--- src/rtl/alu_commit_pkg.sv ---
// Shared types and constants for the ALU writeback commit block.
// Register indices follow the Z80 encoding; flag positions follow the Z80 F register layout.
package alu_commit_pkg;

    typedef enum logic [1:0] {
        IDLE  = 2'd0,
        WR_LO = 2'd1,
        WR_HI = 2'd2
    } state_t;

    localparam logic [2:0] REG_B = 3'd0;
    localparam logic [2:0] REG_C = 3'd1;
    localparam logic [2:0] REG_D = 3'd2;
    localparam logic [2:0] REG_E = 3'd3;
    localparam logic [2:0] REG_H = 3'd4;
    localparam logic [2:0] REG_L = 3'd5;
    localparam logic [2:0] REG_A = 3'd7;

    localparam int FLG_C  = 0;
    localparam int FLG_N  = 1;
    localparam int FLG_PV = 2;
    localparam int FLG_H  = 4;
    localparam int FLG_Z  = 6;
    localparam int FLG_S  = 7;

endpackage

--- src/rtl/alu_commit.sv ---
// Writeback commit: ALU result to the 8-bit RF write port (wide results as two byte writes)
// and masked flag update of F. Optional commit counter under `ALU_COMMIT_STATS_EN.
module alu_commit
    import alu_commit_pkg::*;
#(
    parameter int DATA_W = 8,
    parameter int REG_AW = 3,
    parameter int FLAG_W = 8
) (
    input  logic                  clk,
    input  logic                  rst_n,
    input  logic                  in_valid,
    output logic                  in_ready,
    input  logic [2*DATA_W-1:0]   in_result,
    input  logic [FLAG_W-1:0]     in_flags,
    input  logic [FLAG_W-1:0]     in_flag_mask,
    input  logic [REG_AW-1:0]     in_dest,
    input  logic                  in_wide,
    input  logic                  in_rf_wr,
    output logic                  rf_we,
    output logic [REG_AW-1:0]     rf_addr,
    output logic [DATA_W-1:0]     rf_wdata,
    output logic [FLAG_W-1:0]     flags_q,
    output logic                  commit_done
`ifdef ALU_COMMIT_STATS_EN
    ,
    output logic [15:0]           commit_count
`endif
);

    state_t              state, state_nxt;
    logic [DATA_W-1:0]   hold_hi;
    logic [REG_AW-2:0]   hold_pair;
    logic                hold_wide;
    logic                accept;

    logic                rf_we_nxt;
    logic [REG_AW-1:0]   rf_addr_nxt;
    logic [DATA_W-1:0]   rf_wdata_nxt;
    logic [FLAG_W-1:0]   flags_nxt;
    logic                done_nxt;

    // A flags-only commit keeps the FSM in IDLE; holding ready low during its
    // commit cycle keeps every transaction at one accept per two cycles or slower.
    assign in_ready = (state == IDLE) && !commit_done;
    assign accept   = in_valid && in_ready;

    always_ff @(posedge clk or negedge rst_n) begin
        if (!rst_n) begin
            state       <= IDLE;
            hold_hi     <= '0;
            hold_pair   <= '0;
            hold_wide   <= 1'b0;
            rf_we       <= 1'b0;
            rf_addr     <= '0;
            rf_wdata    <= '0;
            flags_q     <= '0;
            commit_done <= 1'b0;
        end else begin
            state       <= state_nxt;
            rf_we       <= rf_we_nxt;
            rf_addr     <= rf_addr_nxt;
            rf_wdata    <= rf_wdata_nxt;
            flags_q     <= flags_nxt;
            commit_done <= done_nxt;
            if (accept) begin
                hold_hi   <= in_result[2*DATA_W-1:DATA_W];
                hold_pair <= in_dest[REG_AW-1:1];
                hold_wide <= in_wide;
            end
        end
    end

    always_comb begin
        state_nxt = state;
        case (state)
            IDLE:    if (accept && in_rf_wr) state_nxt = WR_LO;
            WR_LO:   state_nxt = hold_wide ? WR_HI : IDLE;
            WR_HI:   state_nxt = IDLE;
            default: state_nxt = IDLE;
        endcase
    end

    // Outputs are registered: these are the values shown in the cycle after the edge.
    always_comb begin
        rf_we_nxt    = 1'b0;
        rf_addr_nxt  = rf_addr;
        rf_wdata_nxt = rf_wdata;
        flags_nxt    = flags_q;
        done_nxt     = 1'b0;
        case (state)
            IDLE: begin
                if (accept) begin
                    flags_nxt = (flags_q & ~in_flag_mask) | (in_flags & in_flag_mask);
                    if (in_rf_wr) begin
                        rf_we_nxt    = 1'b1;
                        rf_addr_nxt  = in_wide ? {in_dest[REG_AW-1:1], 1'b1} : in_dest;
                        rf_wdata_nxt = in_result[DATA_W-1:0];
                        done_nxt     = !in_wide;
                    end else begin
                        done_nxt     = 1'b1;
                    end
                end
            end
            WR_LO: begin
                if (hold_wide) begin
                    rf_we_nxt    = 1'b1;
                    rf_addr_nxt  = {hold_pair, 1'b0};
                    rf_wdata_nxt = hold_hi;
                    done_nxt     = 1'b1;
                end
            end
            default: ;
        endcase
    end

`ifdef ALU_COMMIT_STATS_EN
    always_ff @(posedge clk or negedge rst_n) begin
        if (!rst_n)
            commit_count <= '0;
        else if (commit_done && commit_count != 16'hFFFF)
            commit_count <= commit_count + 16'd1;
    end
`endif

endmodule

--- config.mk ---
export PLATFORM = ihp-sg13g2
export DESIGN_NAME = alu_commit
export DESIGN_NICKNAME = d
export VERILOG_FILES = /design/src/rtl/alu_commit_pkg.sv /design/src/rtl/alu_commit.sv
export SDC_FILE = /design/constraint.sdc
export NUM_CORES = 1
export LEC_CHECK = 0
export ABC_AREA = 1
export BUFFER_PORTS_ARGS = -buffer_cell sg13g2_buf_2
export CAP_MARGIN = 10
export CORE_UTILIZATION = 54
export CTS_BUF_LIST = sg13g2_buf_16
export CTS_CLUSTER_DIAMETER = 50
export CTS_CLUSTER_SIZE = 5
export DETAILED_ROUTE_END_ITERATION = 6
export GPL_TIMING_DRIVEN = 1
export PLACE_DENSITY_LB_ADDON = 0.08
export RECOVER_POWER = 50
export REMOVE_ABC_BUFFERS = 1
export SYNTH_ARGS = -nofsm -noshare
export SYNTH_HDL_FRONTEND = slang
export SYNTH_SLANG_ARGS = --single-unit
--- constraint.sdc ---
create_clock -name clk -period 1.5 [get_ports clk]
set_clock_uncertainty 0.1 [all_clocks]
set_input_delay 0.075 -clock clk [delete_from_list [all_inputs] [get_ports clk]]
set_output_delay 0.075 -clock clk [all_outputs]
set_load 0.03 [all_outputs]
Word level (Yosys, flattened, before mapping). Index checks and enable logic that the tools add are counted.

Register bits after elaboration: 34. Output and inout port bits: 22. Bits of input ports: 40. Logic and storage cells: 46.

Equality and inequality tests: 5. Reductions and logical operators: 9. Mux-type cells: 19. Bitwise gates (word level): 4.

Operator list (count): 8-bit two-way mux (3); 8-bit AND (2); 8-bit case mux with 2 select lines (1); 3-bit two-way mux (3); 8-bit NOT (1); 8-bit OR (1); 1-bit two-way mux (6); 2-bit inequality test (second input constant) (3); 3-bit case mux with 2 select lines (1); 2-bit two-way mux (2); 1-bit case mux with 2 select lines (2); 2-bit case mux with 2 select lines (1); 4-bit AND reduction (1); 1-bit logical AND (3); 2-bit by 1-bit equality test with 1-bit output (second input constant) (1); 1-bit logical NOT (2); 2-bit logical NOT (1); 2-bit by 1-bit inequality test with 1-bit output (second input constant) (1); 2-bit AND reduction (1); 2-bit nonzero test (1).

Logic depth before layout (Yosys ltp). Gate-level depths: netlist of the first run.

Depth after elaboration: 6. Mapped depth: 7. Gate-level depth less buffers: 6.

Least setup slack after synthesis of the first run. No wires, ideal clock.

Path kind: flip-flop to flip-flop. Start point: register commit_done. End point: register flags_q[0]. Data required time: 1278 ps. Library setup time: 122 ps. Slack: 433 ps. Arrival time: 845 ps. Buffers on the path: 1. Cell stages (with the launch flop): 6. Clock period less this slack: 1067 ps. Path through: dfrbpq_1 -> nor3_2 -> nand2_2 -> buf_4 -> o21ai_1 -> nand2_1.

Longest elaborated chain between the ends: 4.

RTL lines: from (decl) (line alu_commit.sv:24) `output logic commit_done`; from (signal assigned) (line alu_commit.sv:65) `commit_done <= done_nxt;`; 1-bit logical NOT (line alu_commit.sv:45) `assign in_ready = (state == IDLE) && !commit_done;`; 1-bit logical AND (line alu_commit.sv:45); net in_ready (line alu_commit.sv:13) `output logic in_ready,`; 1-bit logical AND (line alu_commit.sv:46) `assign accept = in_valid && in_ready;`; 2-bit AND reduction (no line); to (signal assigned) (line alu_commit.sv:64) `flags_q <= flags_nxt;`; to (decl) (line alu_commit.sv:23) `output logic [FLAG_W-1:0] flags_q,`.

The timed path passes the listed nets, and every way through them passes these cells. A chain may end at the register's enable or synchronous reset.

Final worst setup path of the first run.
Start point: register state[0]. End point: register flags_q[4].

Longest elaborated chain between the ends: 4.

RTL lines: from (decl) (line alu_commit.sv:31) `state_t state, state_nxt;`; from (signal assigned) (line alu_commit.sv:60) `state <= state_nxt;`; 2-bit logical NOT (*) (line alu_commit.sv:45, alu_commit.sv:91); 1-bit logical AND (line alu_commit.sv:45); 1-bit logical AND (line alu_commit.sv:46); 2-bit AND reduction (no line) (*).

Every way passes the cells marked *; elsewhere a longest branch is shown, timed or not.

==> results list, run 1 <==
- Die outline area: between 10000 and 15000 sq um
* Count of placed standard cells including taps: between 200 and 250
- # H-tree levels: 3
- Well-tap cell count: 0
* Final setup violation count: 0
- During I/O placement, the number of pins put on the boundary was between 60 and 70.
- Global routing used 10.64% of the available Metal3 tracks.
* Clock share of power: approximately a third
- Headroom to the max-slew limit came out at between 80% and 90%.
* Critical path capture point type: flop
- After detailed routing, the average wire length per cell comes to between 20 and 25 microns.
- The tool flagged a number of max-cap violations equal to 0.
- Sw frac: around a quarter
- Combined area of all synthesized cells: roughly 2800 sq um
* Layer carrying the most global-route usage: Metal2
- Total detailed-routing wirelength: 6638 microns
- STA puts the critical path data required time at around 1400 ps.
* Worst hold margin: a little under 8 ps
- Sum of internal, switching and leakage power: about 3700 uW
- Ordered cell list for the critical path: nor3_2 -> nand2_2 -> inv_2 -> buf_1 -> nand3_1 -> dlygate4sd3_1 -> nand2_1
* Critical Path Max Stage Delay: just under 400 ps
- Number of clock sinks: 34
- Power spread over the standard cell area amounts to 910.2 nW/um^2.
* GRT Util Overall: ~8.5%
- Number of buffers on the longest clock path: 2
- In this run the worst hold path is classified as input pin to flop.
* VDD IR max: around 9.2 mV
- Effective utilization at floorplan: roughly 58%
* Main area contributors after synthesis: dfrbpq_1, nand2_1, nand3_1, o21ai_1, nand2_2
- The slowest stage of the critical path belongs to the cell dlygate4sd3_1.
* Post-route ant nets: 0
- In the routed layout, each cell is associated on average with a via count of 5.310.
- Layout net count: a little over 300
* Final hold viol count: 0
* Portion of total power attributed to combinational logic: roughly a fifth
* Routed via count: between 1000 and 1500
- Post-synth top cells: dfrbpq_1, nand2_1, inv_1, nand3_1, o21ai_1
- Synth Warn #: 1
- Summing all multi-input logic gate instances after layout gives around 940 sq um.
- Biggest fanout along the worst timing path: 5
- In this run the tool buffered the top-level ports with about 60 buffer cells.
* Internal portion of total power: between 2000 and 3000 uW
- Wire length of the first global-routing pass: roughly 10000 microns
* Later-pin clock latency in the skew report: 160 ps
- Largest delay share family, worst path: buffers and inverters
* Drt first pass iters: 4
- The layout has just over 200 filler cells.
- Sequential group share of total power: 47.2%
- Once layout is done, the placed cells without fillers occupy approximately 4000 sq um.
- The first routing iteration left around 120 violations.
* Summed negative setup slack over all endpoints: 0 ps
- Clock tree from TritonCTS: built
- Unrepaired setup endpoints after global routing: no
- The tree is rooted in a buf_16.
- Remaining routing DRC violations: 0
* Largest net degree at the start of global routing: 9
- The critical path contains buffers and inverters numbering 3 combined.
- Synthesis handed over a netlist of between 150 and 200 instances.
- Crit Path Category: flop to flop
- Final count of pins violating max slew: 0
- Yosys reg bits: 34
- Data arrival time at the worst-slack endpoint: between 1000 and 1500 ps
* Max-fanout violation count: 0
- In the final layout, the share of cells above drive strength 1 is approximately a quarter.
- Final critical path time including I/O delays and setup: 1375 ps
- Max frequency: roughly 730 MHz
- Global routing consumed, on the Metal2 layer, 25.04% of the routing resources.
- From bottom edge to top edge, the die measures ~110 microns.
* Metal4 Track Usage GR: 0%
- Unique masters post-synth: 18
- Total half-perimeter wirelength after legalization and detailed placement: around 4900 microns
* Largest area contributor in the netlist: dfrbpq_1
* Clock buffers created by TritonCTS: 9
* Number of antenna violations at the first check in global routing: 0
- Of the synthesized area, sequential elements account for 58.85%.
- The worst path uses about nine tenths of the clock period.
- After detailed placement, the total cell area comes to around 3400 sq um.
- STA classifies the critical path startpoint as a flop.
- In the synthesized netlist the dominant register cell turns out to be dfrbpq_1.
- Weighted congestion at the end of routability-driven global placement: 0.5366
- The run finished with clean final reports.
* Actual transition at the worst max-transition pin: between 300 and 400 ps
- Syn avg cell area: about 16 sq um
- Leakage power of the design: around 0.09 uW
- Switching power summed over all nets: between 900 and 1000 uW
- Sequential cell area in the final layout: around 1700 sq um
* Core Box Area: about 4900 sq um
- Of the post-synthesis cell area, the dominant cell type holds between 50% and 60%.
- Antenna diode count: 0
* Layout overhead on the synthesized area: 41.86%
- Measured along the x axis, the die boundary spans 107.4 microns.
* Number of global-route vias before repair: approximately 1400
* Clock slew seen by the registers of the worst setup and hold paths: roughly 20 ps
- Grt ovf: 0
- The finished layout holds roughly 270 standard cells, fillers aside.
* Number of rows created at floorplan: 18
-- path summary, 6_finish.rpt --
check / from / slack (ps) / to / cells past startpoint
worst min register to register: flags_q[0]$_DFFE_PN0P_ / 190 / flags_q[0]$_DFFE_PN0P_ / 2
max in group asynchronous: rst_n / 780 / rf_wdata[7]$_DFFE_PN0P_ / 3
worst max register to register: state[0]$_DFFE_PN0P_ / 120 / flags_q[4]$_DFFE_PN0P_ / 7
worst min-delay path: in_result[8] / 8 / hold_hi[0]$_DFFE_PN0P_ / 3
min in group asynchronous: rst_n / 70 / state[1]$_DFFE_PN0P_ / 1
worst max-delay path: state[0]$_DFFE_PN0P_ / 120 / flags_q[4]$_DFFE_PN0P_ / 7
-- registers in the layout, summed over array words and instances (netlist names) --
| signal | flops |
|---|---|
| commit_done | 1 |
| flags_q | 8 |
| hold_hi | 8 |
| hold_pair | 2 |
| hold_wide | 1 |
| rf_addr | 3 |
| rf_wdata | 8 |
| rf_we | 1 |
| state | 2 |
-- worst min-delay path, cell delays in order --
cell	delay (ps)
buf_2	50
nor2_1	30
a21oi_1	40
-- per-stage QoR --
step / utilization (%) / setup slack (ps)
2_1_floorplan: - / 181.2
3_3_place_gp: 69.59 / 345.0
3_5_place_dp: 69.59 / 247.0
4_1_cts: 82.26 / 44.14
5_1_grt: 81.96 / 39.26
6_report: 81.96 / 124.6
-- final cells by class --
type	instances	area share, %
clock buffer	9	10.17
timing repair buffer	90	20.83
sequential	34	41.48
inverter	23	3.208
multi-input combinational	109	23.50
clock inverter	6	0.8134
-- metal layers --
metal   wire length, microns  vias up
Metal5                     0        -
Metal2                  4108      637
Metal1                     -      777
Metal4                    85        0
Metal3                  2445       25
-- power by group through the flow --
stage / clock network [uW] / registers, uW / logic (uW)
2_1_floorplan: 0 / 1910 / 234
3_3_place_gp: 0 / 1720 / 717
3_5_place_dp: 0 / 1730 / 745
4_1_cts: 1210 / 1720 / 770
5_1_grt: 1250 / 1750 / 801
6_report: 1200 / 1720 / 729
-- placed cells by master (no fill, tap or decap) --
| master | count |
|---|---|
| inv_1 | 27 |
| buf_4 | 1 |
| dfrbpq_1 | 34 |
| buf_16 | 9 |
| nand2_1 | 34 |
| nand4_1 | 1 |
| nand2_2 | 11 |
| inv_2 | 2 |
| nand3_1 | 20 |
| nand2b_1 | 1 |
| a21oi_1 | 10 |
| nor3_2 | 1 |
| dlygate4sd3_1 | 11 |
| nor2_1 | 10 |
| buf_1 | 36 |
| o21ai_1 | 19 |
| nor2_2 | 1 |
| buf_2 | 42 |
| a21o_1 | 1 |
-- repair_timing --
action / in CTS / in global routing
endpoints found under the setup margin: 0 / 1
hold buffers: 11 / 0
hold endpoints to repair: 8 / 0
resized for setup: 0 / 0
setup buffers: 0 / 3
-- logic make-up after synthesis --
family	after synthesis	share of synthesized area, %
simple gates	79	23.59
flops	34	58.85
buf+inv	31	7.821
compound gates	30	9.744
Power figures use the tool's default switching activity.
==> run 2: changes to the inputs <==
==> constraint.sdc (replaced) <==
create_clock -name clk -period 1.5 [get_ports clk]
set_clock_uncertainty 0.1 [all_clocks]
set_input_delay 0.3 -clock clk [delete_from_list [all_inputs] [get_ports clk]]
set_output_delay 0.3 -clock clk [all_outputs]
set_load 0.03 [all_outputs]
==> run 2 against run 1 <==
Effect of this change: cell area down 4.8%; first-iteration DRC count shrank 48%; cell count is 5.2% lower; count of clock-buffer cells in the layout did not move; die area is the same; largest power group unchanged; flip-flop and latch count is the same; setup slack improved by 160 ps; sequential power about the same.
==> results list, run 2 (synthesized netlist as in run 1, its figures left out) <==
* Worst hold-check path type: flop to flop (was input pin to flop)
- The final critical-path share of the clock period was 81.14% (was 91.70%).
- The weighted congestion reported at the end of routability-driven placement came to 0.5364 (was 0.5366).
- The max-fanout violation count is 0 (unchanged).
- Switching power summed over all nets: 876.9 uW (was 904.0 uW)
- Biggest fanout along the worst timing path: 8 (was 5)
* Post-route ant nets: 0 (unchanged)
- Final count of pins violating max slew: 0 (unchanged)
- The critical path data arrival time is 1150 ps (was 1310 ps).
- CTS Root Buffer Type: buf_16 (unchanged)
- Unrepaired setup endpoints after global routing: no (unchanged)
- Total detailed-routing wirelength: 5817 microns (was 6638 microns)
- Internal portion of total power: 2749 uW (was 2751 uW)
- Worst Hold Path Cells: 2 (was 3)
* CP most frequent cell: nand2_1
* Antenna diode count: 0 (unchanged)
- The average wire per cell in the routed design came to 22.63 microns (was 24.49 microns).
- The die span in y was 107.4 microns (unchanged).
- The worst path setup slack after routing was 282.9 ps (was 124.6 ps).
- The I/O pin count was 62 (unchanged).
- The family of cells with the greatest summed delay on the critical path was simple AND/OR/NAND/NOR gates (was buffers and inverters).
* Run status: complete, no violations (unchanged)
* Sequential group share of total power: 47.4% (was 47.2%)
* Violation count after the first detailed-routing iteration: 63 (was 121)
- Effective utilization at floorplan: 57.78% (unchanged)
* Leakage power of the design: 0.1005 uW (was 0.08975 uW)
- The worst stage delay on the critical path is 210 ps (was 390 ps).
* Power density normalized to cell area: 948.9 nW/um^2 (was 910.2 nW/um^2)
- Clock slew seen by the registers of the worst setup and hold paths: 20 ps (about the same)
- CP Buf/Inv Count: 2 (was 3)
* Depth of the worst register-to-register path: 6 (was 7)
* Leading cell type in the layout, fill and taps excluded: buf_2 (unchanged)
* Reg2reg start: state[0]$_DFFE_PN0P_ (unchanged)
- Crit Path Category: flop to flop (unchanged)
- Slowest cell on the critical path: dfrbpq_1 (was dlygate4sd3_1)
- The CTS tree is built (unchanged).
- The post-layout minimum cycle time came to 1217 ps (was 1375 ps).
* Final hold viol count: 0 (unchanged)
- Number of clock sinks: 34 (unchanged)
- The overall global routing resource usage is 7.329% (was 8.466%).
- The number of buffers added on ports is 61 (unchanged).
- Layout net count: 293 (was 307)
- The switching power share of the total was 24.18% (was 24.74%).
- Worst hold path endpoint: flags_q[7]$_DFFE_PN0P_ (was hold_hi[0]$_DFFE_PN0P_)
- Clock share of power: 33.1% (was 32.9%)
- The endpoint of the lowest-slack register-to-register path was flags_q[1]$_DFFE_PN0P_ (was flags_q[4]$_DFFE_PN0P_).
- Max frequency: 821.6 MHz (was 727.0 MHz)
- The via count of the first global-routing pass came to 1419 (was 1443).
- The part of the power in combinational logic was 19.5% (was 20.0%).
- The first-pass GRT wire length is 8942 microns (was 10200 microns).
- The floorplan core area was 4899 sq um (unchanged).
- Well-tap cell count: 0 (unchanged)
* Max_slew headroom: 89.52% (was 87.80%)
- The detailed-route via count was 1361 (was 1439).
- The sort of element at the start of the critical path was a flop (unchanged).
* Grt ovf: 0 (unchanged)
* Reg-to-reg slack, setup: 280 ps (was 120 ps)
- Total half-perimeter wirelength after legalization and detailed placement: 4556 microns (was 4891 microns)
* Final setup violation count: 0 (unchanged)
- The synthesis-to-finish area growth came to 35.00% (was 41.86%).
- The pre-CTS worst setup slack is 312.7 ps (was 247.0 ps).
* Remaining routing DRC violations: 0 (unchanged)
* # H-tree levels: 3 (unchanged)
- Number of rows created at floorplan: 18 (unchanged)
* Number of antenna violations at the first check in global routing: 0 (unchanged)
* Cts repair resizes: 0 (unchanged)
- Drt first pass iters: 4 (unchanged)
* Width of the die: 107.4 microns (unchanged)
* Worst hold start: flags_q[7]$_DFFE_PN0P_ (was in_result[8])
- Number of buffers added to fix hold violations after cts: 0 (was 11)
- Ordered cell list for the critical path: nor3_2 -> nand2_1 -> buf_2 -> buf_1 -> o21ai_1 -> nand2_1 (was nor3_2 -> nand2_2 -> inv_2 -> buf_1 -> nand3_1 -> dlygate4sd3_1 -> nand2_1)
- The overall die area was 11530 sq um (unchanged).
* Mean number of vias per cell: 5.296 (was 5.310)
* VDD IR max: 9.957 mV (was 9.242 mV)
* Largest registers: flags_q (8), hold_hi (8), rf_wdata (8) (unchanged)
- Actual transition at the worst max-transition pin: 262.7 ps (was 305.9 ps)
* Number of buffers on the longest clock path: 2 (unchanged)
- Critical path capture point type: flop (unchanged)
* Count of maximum capacitance violations: 0 (unchanged)
- The number of clock buffers inserted by TritonCTS was 9 (unchanged).
* Summed negative setup slack over all endpoints: 0 ps (unchanged)
- Later-pin clock latency in the skew report: 160 ps (about the same)
- Leading cell types in the layout, fill and taps excluded: buf_2, nand2_1, dfrbpq_1 (was buf_2, buf_1, nand2_1, dfrbpq_1, inv_1)
- The number of buffers inserted by post-CTS setup repair came to 0 (unchanged).
- Fraction of layout instances using a drive strength above 1: 29.18% (was 24.72%)
* Largest net degree at the start of global routing: 9 (unchanged)
* Data required time of the worst path: 1440 ps (about the same)
## run 2: changes by cell type in the layout (fill, tap and decap cells not counted)
| cell | before | now |
|---|---|---|
| buf_4 | 1 | 0 |
| buf_1 | 36 | 24 |
| dlygate4sd3_1 | 11 | 0 |
| nand2_1 | 34 | 35 |
| buf_2 | 42 | 52 |
| nand2_2 | 11 | 10 |
## run 2: metal layers
metal	up-vias	routed length (microns)	global-route usage, %
Metal2	583	3350	19.55
Metal1	746	-	-
Metal5	-	0	0
Metal4	0	109	0
Metal3	32	2356	10.84
## run 2: worst max path at each step
stage,cells past startpoint,slack (ps),to,start
2_1_floorplan,5,180,flags_q[0]$_DFFE_PN0P_,commit_done$_DFF_PN0_
3_3_place_gp,5,350,rf_wdata[7]$_DFFE_PN0P_,state[0]$_DFFE_PN0P_
3_5_place_dp,5,310,rf_addr[1]$_DFFE_PN0P_,state[0]$_DFFE_PN0P_
4_1_cts,5,300,rf_addr[1]$_DFFE_PN0P_,state[0]$_DFFE_PN0P_
5_1_grt,6,180,flags_q[1]$_DFFE_PN0P_,state[0]$_DFFE_PN0P_
6_report,6,280,flags_q[1]$_DFFE_PN0P_,state[0]$_DFFE_PN0P_
## run 2: per-stage QoR
step / utilization (%) / cells / power [uW] / area (sq um) / hold slack (ps)
detailed placement: 69.44 / 242 / 2464 / 3402 / 184.1
floorplan: - / 166 / 2143 / 2738 / 168.0
global route: 78.00 / 257 / 3767 / 3821 / 208.7
global placement: 69.44 / 242 / 2436 / 3402 / 177.3
finish: 78.00 / 257 / 3626 / 3821 / 189.6
CTS: 78.44 / 257 / 3674 / 3843 / 189.8
## run 2: power by group through the flow
stage                     registers [uW]  logic, uW  clock network (uW)
after floorplan                     1910        234                   0
after global placement              1720        712                   0
after detailed placement            1730        735                   0
after CTS                           1720        741                1210
after global routing                1740        778                1250
final                               1720        707                1200
## run 2: worst reg2reg max path: stages, from the launching register on
cell and delay, ps:
dfrbpq_1 210, nor3_2 120, nand2_1 180, buf_2 160, buf_1 150, o21ai_1 120, nand2_1 60
## run 2: layout make-up
type	instances	area, sq um
sequential	34	1666
fill	205	1078
multi-input combinational	109	939.9
timing repair buffer	76	645.9
clock buffer	9	408.2
inverter	23	128.8
clock inverter	6	32.66
